## src/rtl/processor_pkg.sv

```systemverilog
// Shared definitions for the parameterised multi-cycle processor:
// opcode encodings and the control state enum.
package processor_pkg;

   localparam logic [2:0] OP_MV   = 3'd0;
   localparam logic [2:0] OP_MVI  = 3'd1;
   localparam logic [2:0] OP_ADD  = 3'd2;
   localparam logic [2:0] OP_SUB  = 3'd3;
   localparam logic [2:0] OP_AND  = 3'd4;
   localparam logic [2:0] OP_OR   = 3'd5;
   localparam logic [2:0] OP_XOR  = 3'd6;
   localparam logic [2:0] OP_MVNZ = 3'd7;

   typedef enum logic [1:0] {
      IDLE = 2'd0,
      T1   = 2'd1,
      T2   = 2'd2,
      T3   = 2'd3
   } state_t;

endpackage

```

## src/rtl/processor_param_alu.sv

```systemverilog
// Combinational ALU: add/sub with carry-out (borrow on sub) and bitwise
// logic ops, all modulo 2^DW.
module alu_n
   import processor_pkg::*;
#(
   parameter int DW = 16
) (
   input  logic [2:0]    op,
   input  logic [DW-1:0] a,
   input  logic [DW-1:0] b,
   output logic [DW-1:0] result,
   output logic          carry
);

   logic [DW:0] sum;
   logic [DW:0] diff;

   // Zero-extended subtraction leaves the borrow in the top bit.
   assign sum  = {1'b0, a} + {1'b0, b};
   assign diff = {1'b0, a} - {1'b0, b};

   always_comb begin
      result = '0;
      carry  = 1'b0;
      case (op)
         OP_ADD: {carry, result} = sum;
         OP_SUB: {carry, result} = diff;
         OP_AND: result = a & b;
         OP_OR:  result = a | b;
         OP_XOR: result = a ^ b;
         default: begin
            result = '0;
            carry  = 1'b0;
         end
      endcase
   end

endmodule

```

## src/rtl/processor_param.sv

```systemverilog
// Multi-cycle bus-based processor: NREG general registers, A/G ALU staging
// registers, one-hot driven internal bus and a four-state control FSM.
module processor_param
   import processor_pkg::*;
#(
   parameter int DW   = 16,
   parameter int NREG = 8
) (
   input  logic          Clock,
   input  logic          Reset,
   input  logic [DW-1:0] DIN,
   input  logic          Run,
   output logic          Done,
   output logic [DW-1:0] BUS,
   output logic          Z,
   output logic          C,
   output logic [1:0]    state
);

   localparam int RW = $clog2(NREG);
   localparam int IW = 3 + 2*RW;

   // Run/Done handshake: Run is sampled only while IDLE, and the rising edge
   // that sees it loads IR from DIN; Done is high for exactly the last cycle
   // of each instruction, the cycle whose closing edge performs the write.
   state_t          cur_state, nxt_state;
   logic [IW-1:0]   ir;
   logic [2:0]      opcode;
   logic [RW-1:0]   rx, ry;
   logic [DW-1:0]   regs [NREG];
   logic [DW-1:0]   a_reg, g_reg;
   logic [DW-1:0]   alu_result;
   logic            alu_carry;
   logic            sel_din, sel_g, a_in, g_in;
   logic [NREG-1:0] sel_r, wr_r;

   assign opcode = ir[IW-1:2*RW];
   assign rx     = ir[2*RW-1:RW];
   assign ry     = ir[RW-1:0];
   assign state  = cur_state;

   always_ff @(posedge Clock or posedge Reset) begin
      if (Reset) cur_state <= IDLE;
      else       cur_state <= nxt_state;
   end

   always_comb begin
      nxt_state = cur_state;
      sel_din   = 1'b0;
      sel_g     = 1'b0;
      sel_r     = '0;
      wr_r      = '0;
      a_in      = 1'b0;
      g_in      = 1'b0;
      Done      = 1'b0;
      case (cur_state)
         IDLE: if (Run) nxt_state = T1;
         T1: begin
            case (opcode)
               OP_MV: begin
                  sel_r[ry] = 1'b1;
                  wr_r[rx]  = 1'b1;
                  Done      = 1'b1;
                  nxt_state = IDLE;
               end
               OP_MVI: begin
                  sel_din   = 1'b1;
                  wr_r[rx]  = 1'b1;
                  Done      = 1'b1;
                  nxt_state = IDLE;
               end
               // Done does not depend on Z; only the write is conditional.
               OP_MVNZ: begin
                  sel_r[ry] = 1'b1;
                  wr_r[rx]  = ~Z;
                  Done      = 1'b1;
                  nxt_state = IDLE;
               end
               default: begin
                  sel_r[rx] = 1'b1;
                  a_in      = 1'b1;
                  nxt_state = T2;
               end
            endcase
         end
         T2: begin
            sel_r[ry] = 1'b1;
            g_in      = 1'b1;
            nxt_state = T3;
         end
         T3: begin
            sel_g     = 1'b1;
            wr_r[rx]  = 1'b1;
            Done      = 1'b1;
            nxt_state = IDLE;
         end
         default: nxt_state = IDLE;
      endcase
   end

   // Sources are one-hot, so OR-ing the selected ones is the mux; none -> 0.
   always_comb begin
      BUS = '0;
      if (sel_din) BUS = BUS | DIN;
      if (sel_g)   BUS = BUS | g_reg;
      for (int i = 0; i < NREG; i++) begin
         if (sel_r[i]) BUS = BUS | regs[i];
      end
   end

   always_ff @(posedge Clock or posedge Reset) begin
      if (Reset)                        ir <= '0;
      else if (cur_state == IDLE && Run) ir <= DIN[IW-1:0];
   end

   always_ff @(posedge Clock or posedge Reset) begin
      if (Reset) begin
         for (int i = 0; i < NREG; i++) regs[i] <= '0;
      end else begin
         for (int i = 0; i < NREG; i++) begin
            if (wr_r[i]) regs[i] <= BUS;
         end
      end
   end

   always_ff @(posedge Clock or posedge Reset) begin
      if (Reset) begin
         a_reg <= '0;
         g_reg <= '0;
         Z     <= 1'b0;
         C     <= 1'b0;
      end else begin
         if (a_in) a_reg <= BUS;
         if (g_in) begin
            g_reg <= alu_result;
            Z     <= (alu_result == '0);
            C     <= alu_carry;
         end
      end
   end

   alu_n #(.DW(DW)) u_alu (
      .op     (opcode),
      .a      (a_reg),
      .b      (BUS),
      .result (alu_result),
      .carry  (alu_carry)
   );

endmodule

```

## config.mk

```make
export PLATFORM = asap7
export DESIGN_NAME = processor_param
export DESIGN_NICKNAME = d
export VERILOG_FILES = /design/src/rtl/processor_pkg.sv /design/src/rtl/processor_param_alu.sv /design/src/rtl/processor_param.sv
export SDC_FILE = /design/constraint.sdc
export NUM_CORES = 1
export LEC_CHECK = 0
export BUFFER_PORTS_ARGS = -buffer_cell BUFx2_ASAP7_75t_R
export CAP_MARGIN = 20
export CORE_ASPECT_RATIO = 0.75
export CORE_MARGIN = 1
export CORE_UTILIZATION = 29
export CORNER = TC
export DETAILED_ROUTE_END_ITERATION = 16
export PLACE_DENSITY_LB_ADDON = 0.15
export SLEW_MARGIN = 30
export SYNTH_ARGS = -nofsm -noshare
export SYNTH_HDL_FRONTEND = slang
export SYNTH_SLANG_ARGS = --single-unit
```

## constraint.sdc

```tcl
# times in ps, capacitances in fF
create_clock -name Clock -period 770 [get_ports Clock]
set_clock_uncertainty 20 [all_clocks]
set_input_delay 38.5 -clock Clock [delete_from_list [all_inputs] [get_ports Clock]]
set_output_delay 38.5 -clock Clock [all_outputs]
set_load 5 [all_outputs]
```

Word-level counts from Yosys, hierarchy flattened:

Index checks and enable logic that the tools add are counted.

* $add $sub $neg: 2
* order comparisons: 4
* equality and inequality tests: 11
* multiplexer cells: 31
* bitwise gates (word level): 14
* reductions and logical operators: 9

Operator list (number)
* 16-bit two-way mux: 10
* 16-bit OR: 10
* 16-bit case mux with 5 select lines: 1
* 8-bit case mux with 2 select lines: 4
* 16-bit by 16-bit adder with 17-bit output: 1
* 16-bit by 16-bit subtractor with 17-bit output: 1
* 16-bit AND: 1
* 16-bit logical NOT: 1
* 16-bit XOR: 1
* 3-bit == test (second input constant): 4
* 1-bit two-way mux: 9
* 8-bit AND: 1
* 3-bit by 4-bit < comparator with 1-bit output (second input constant): 2
* 2-bit case mux with 4 select lines: 1
* 1-bit demux with 3-bit select: 2
* 3-bit by 2-bit == test with 1-bit output (second input constant): 2
* 3-bit by 1-bit greater-or-equal comparator with 1-bit output (second input constant): 2
* 2-bit == test (second input constant): 2
* 2-bit two-way mux: 2
* 1-bit case mux with 2 select lines: 2
* 2-bit OR reduction: 2
* 3-bit by 1-bit == test with 1-bit output (second input constant): 1
* 1-bit logical AND: 3
* 3-bit logical NOT: 1
* 5 further kinds: 5

* register bits: 173
* input bits: 19
* output and inout bits: 21
* word-level logic and storage cells: 85

Longest topological paths before layout:

* word-level depth: 25
* gate-level depth with buffers: 22

By module:

Synthesis repeated with hierarchy kept, for this count alone.

* cell total of the unflattened synthesis: 1519
* area total of the unflattened synthesis: 194.803 sq um

Modules (own cells, without submodules)
* processor_param: instances 1, cells each 1166, area each 157.508 sq um, sequential area each 65.581 sq um
* alu_n: instances 1, cells each 353, area each 37.296 sq um, sequential area each 0.000 sq um

Worst setup path before layout:

OpenSTA, ideal clock, no wires.

* kind: register -> register
* start: register ir[7]
* end: register Z
* setup time: 21.6 ps
* data arrival time: 675.8 ps
* required time: 728.4 ps
* path slack: 52.5 ps
* stages on the path, launching flop included: 20
* buffers on the path: 2
* period minus slack after synthesis: 717.5 ps
* path through: DFFASRHQNx1 BUFx6f NAND3x2 AOI211x1 OAI21x1 AND2x2 OA222x2 NAND2x1 BUFx2 FAx1 AND2x2 AO31x2 OA31x2 OA21x2 OA31x2 OA221x2 OA21x2 AND4x1 AND5x1 AO32x2

* word-level cells in the longest chain between the ends: 25

RTL lines
* start, declared: line processor_param.sv:27 `logic [IW-1:0] ir;`
* start signal, assigned: line processor_param.sv:113 `else if (cur_state == IDLE && Run) ir <= DIN[IW-1:0];`
* 3-bit by 1-bit == test with 1-bit output: line processor_param.sv:59 `case (opcode)`
* 1-bit two-way mux: line processor_param.sv:59
* 1-bit two-way mux: line processor_param.sv:56 `case (cur_state)`
* 16-bit two-way mux: line processor_param.sv:104 `if (sel_din) BUS = BUS | DIN;`
* 16-bit OR: line processor_param.sv:105 `if (sel_g) BUS = BUS | g_reg;`
* 16-bit two-way mux: line processor_param.sv:105
* 16-bit OR: line processor_param.sv:107 `if (sel_r[i]) BUS = BUS | regs[i];`
* 16-bit two-way mux: line processor_param.sv:107
* [10 not listed]
* 16-bit OR: line processor_param.sv:107
* 16-bit two-way mux: line processor_param.sv:107
* 16-bit OR: line processor_param.sv:107
* 16-bit two-way mux *: line processor_param.sv:107
* net BUS[1]: line processor_param.sv:14 `output logic [DW-1:0] BUS,`
* 16-bit by 16-bit subtractor with 17-bit output, or another cell as far along: line processor_param_alu.sv:20 `assign diff = {1'b0, a} - {1'b0, b};`
* 16-bit case mux with 5 select lines *: line processor_param_alu.sv:25 `case (op)`
* 16-bit logical NOT *: line processor_param.sv:136 `Z <= (alu_result == '0);`
* end signal, assigned: line processor_param.sv:136
* end, declared: line processor_param.sv:15 `output logic Z,`

Mark *: on every way through the listed nets, which the timed path passes. The rest lies on a longest branch.
A chain may end at the register's enable or synchronous reset.

Worst setup path after layout:

* start: register ir[8]
* end: register Z

* word-level cells in the longest chain between the ends: 25

RTL lines (line)
* 3-bit by 1-bit == test with 1-bit output: processor_param.sv:59
* 1-bit two-way mux: processor_param.sv:59
* 1-bit two-way mux: processor_param.sv:56
* 16-bit two-way mux: processor_param.sv:104
* 16-bit OR: processor_param.sv:105
* 16-bit two-way mux: processor_param.sv:105
* 16-bit OR: processor_param.sv:107
* 16-bit two-way mux: processor_param.sv:107
* [9 not listed]
* 16-bit two-way mux: processor_param.sv:107
* 16-bit OR: processor_param.sv:107
* 16-bit two-way mux: processor_param.sv:107
* 16-bit OR: processor_param.sv:107
* 16-bit two-way mux: processor_param.sv:107
* 16-bit by 16-bit subtractor with 17-bit output, or another cell as far along: processor_param_alu.sv:20
* 16-bit case mux with 5 select lines *: processor_param_alu.sv:25
* 16-bit logical NOT *: processor_param.sv:136

Mark *: on every way between the ends. The rest lies on a longest branch, timed or not.

==> run summary <==
Status: complete, no violations
Largest net degree at the start of global routing: 139
Final Hold Vio Count: 0
Finish-stage setup viols: 0
Multi-input gate area: 100 µm²
Worst-margin pin slew: 201 ps
RD Place Congestion: 0.599
Cells resized by post-CTS repair: 0
Crit path max fanout: 10
Setup TNS: 0 ps
Max-slew violations: 0
Post-synth cell types: 52
Synth Cell Area: 177 µm²
F_max: 1330 MHz
Number of global-route vias before repair: 11.4k
Synth top area share: 37.1%
Crit-path slowest cell: DFFASRHQNx1
Commonest cells after routing, fill and taps aside: NAND2x1, OA21x2, DFFASRHQNx1, TIEHIx1, AO21x1
Mean Syn Cell Area: 0.139 µm²
Max_slew headroom: 37.1%
Number of flip-flops in the largest register: 128
Die height: 23.4 µm
Sequential cell area: 65.6 µm²
Clock sinks: 173
Final nets: 1503
Max cap viols: 0
Rows: 78
CP Class: reg2reg
Routed WL: 5.48 mm
Yosys warnings: 1
Post-CTS Setup Bufs: 0
# IOs: 40
Worst path bufs/invs: 1
Unrepaired setup endpoints after global routing: no
Port bufs: 39
DRC Markers: 0
Die Footprint: 714 µm²
Seq/Total Area, Yosys: 37.1%
Largest cells by area after synthesis: DFFASRHQNx1, OA21x2, NAND2x1
Layout cell share with drive strength beyond 1: 35.5%
Hold crit path type: in2reg
Detailed placer's ending HPWL: 3.96 mm
Final core occ: 33.5%
Hold Worst Slack: 4.76 ps
Starting DRT DRC Count: 341
CP Capture Type: flop
WL/cell: 3.24 µm
Post-synthesis async set-or-reset flop share: 100%
CTS tree: done
CTS H-tree depth: 4
GRT Total Usage: 9.07%
P&R area growth vs syn: 13.6%
N_diodes: 0
Vias/cell: 8.35
CTS max path bufs: 2
Post-synth top flop: DFFASRHQNx1
Core area: 599 µm²
CTS buffer count: 17
Period minus WS final: 750 ps
Clock Tree Root: BUFx8
CP top delay family: simple AND/OR/NAND/NOR gates
CP cell instances: OR3x2, AND5x1, NAND2x2, AND2x2, OA222x2, AO21x1, INVx1, FAx1, AND2x2, AO31x2, OA31x2, NOR2x1, XNOR2x2, AOI221x1, AND4x1, AND4x1, AND5x1, AO32x2
Via count: 14.1k
Latest clock arrival within the worst-skew pair: 83 ps
Yosys top cell by area: DFFASRHQNx1
First-pass GRT wire length: 7.74 mm
Gr ovfl total: 0
Initial Util: 29.5%
Commonest non-fill, non-tap cell in the layout: NAND2x1
Startpoint types: flop
Remaining antenna violation count: 0
Required time of the worst setup path: 812 ps
Biggest cell delay along the critical path: 95 ps
DRT Pass-1 Iters: 4
Mapped Cells: 1270
DIE WIDTH: 30.5 µm
Hold Buf Count CTS: 32
# fillers: 2895
Clk slew on worst S/H paths: 14 ps
Dpl ws: 33.7 ps
Final period utilization: 97.5%
Synthesized flop and latch total: 173
Post-route setup slack: 19.6 ps
Worst path arrival time: 792 ps
==> worst min-delay path, stage by stage <==
cell and delay, ps:
BUFx2 15, BUFx2 22, BUFx2 21, OA21x2 23
==> routing by layer <==
layer,wire [µm],global-route usage (%),share of wire (%),vias to the layer above
M2,2500,24.7,46,8407
M5,60,1.27,1.1,2
M6,1,0,0.018,0
M3,2440,16.2,44,873
M4,478,2.42,8.7,51
M7,0,0,0,-
M1,-,-,-,4791
==> logic make-up after synthesis <==
kind of cell	Yosys count	share of synthesized area, %
xor+xnor	21	1.91
buf+inv	176	6.36
compound gates	461	30.8
fa+ha+maj	30	2.31
simple gates	408	21.5
flops	173	37.1
other cells	1	0.0247
==> Yosys cell counts, drive strengths merged (9+ instances only) <==
master,instances
NAND2,193
OA21,189
DFFASRHQN,173
BUF,93
AO21,91
INV,83
AND2,41
AOI21,37
OR3,35
AND3,28
MAJ,28
OR2,26
XNOR2,20
NOR2,19
OR4,19
OA211,18
OA222,16
OAI21,15
AND4,14
AND5,13
AOI221,12
AOI211,11
AOI22,9
OA22,9
OR5,9
==> cell type report <==
type	count	share of cell area (%)
clock inverter	13	1.44
inverter	83	1.84
tap	196	2.85
sequential	173	32.6
clock buffer	19	2.83
tie	173	3.77
timing repair buffer	114	4.84
multi-input combinational	920	49.8
==> worst paths after layout <==
path	slack (ps)	to	cells past startpoint	startpoint
worst max-delay path	20	Z	18	ir[8]
worst min-delay path	5	ir[8]	4	DIN[8]
worst max register to register	20	Z	18	ir[8]
worst min register to register	37	C	1	C
max in group asynchronous	552	ir[2]	9	Reset
min in group asynchronous	21	regs[60]	7	Reset
==> through the flow <==
stage                     std cells  area, µm²
final                          1691        201
after global routing           1691        201
after floorplan                1442        184
after CTS                      1687        200
after global placement         1623        189
after detailed placement       1623        189
Power is left out: the tool's default activity adds up to more than one toggle a clock period on the data nets, which glitch-free logic cannot reach.
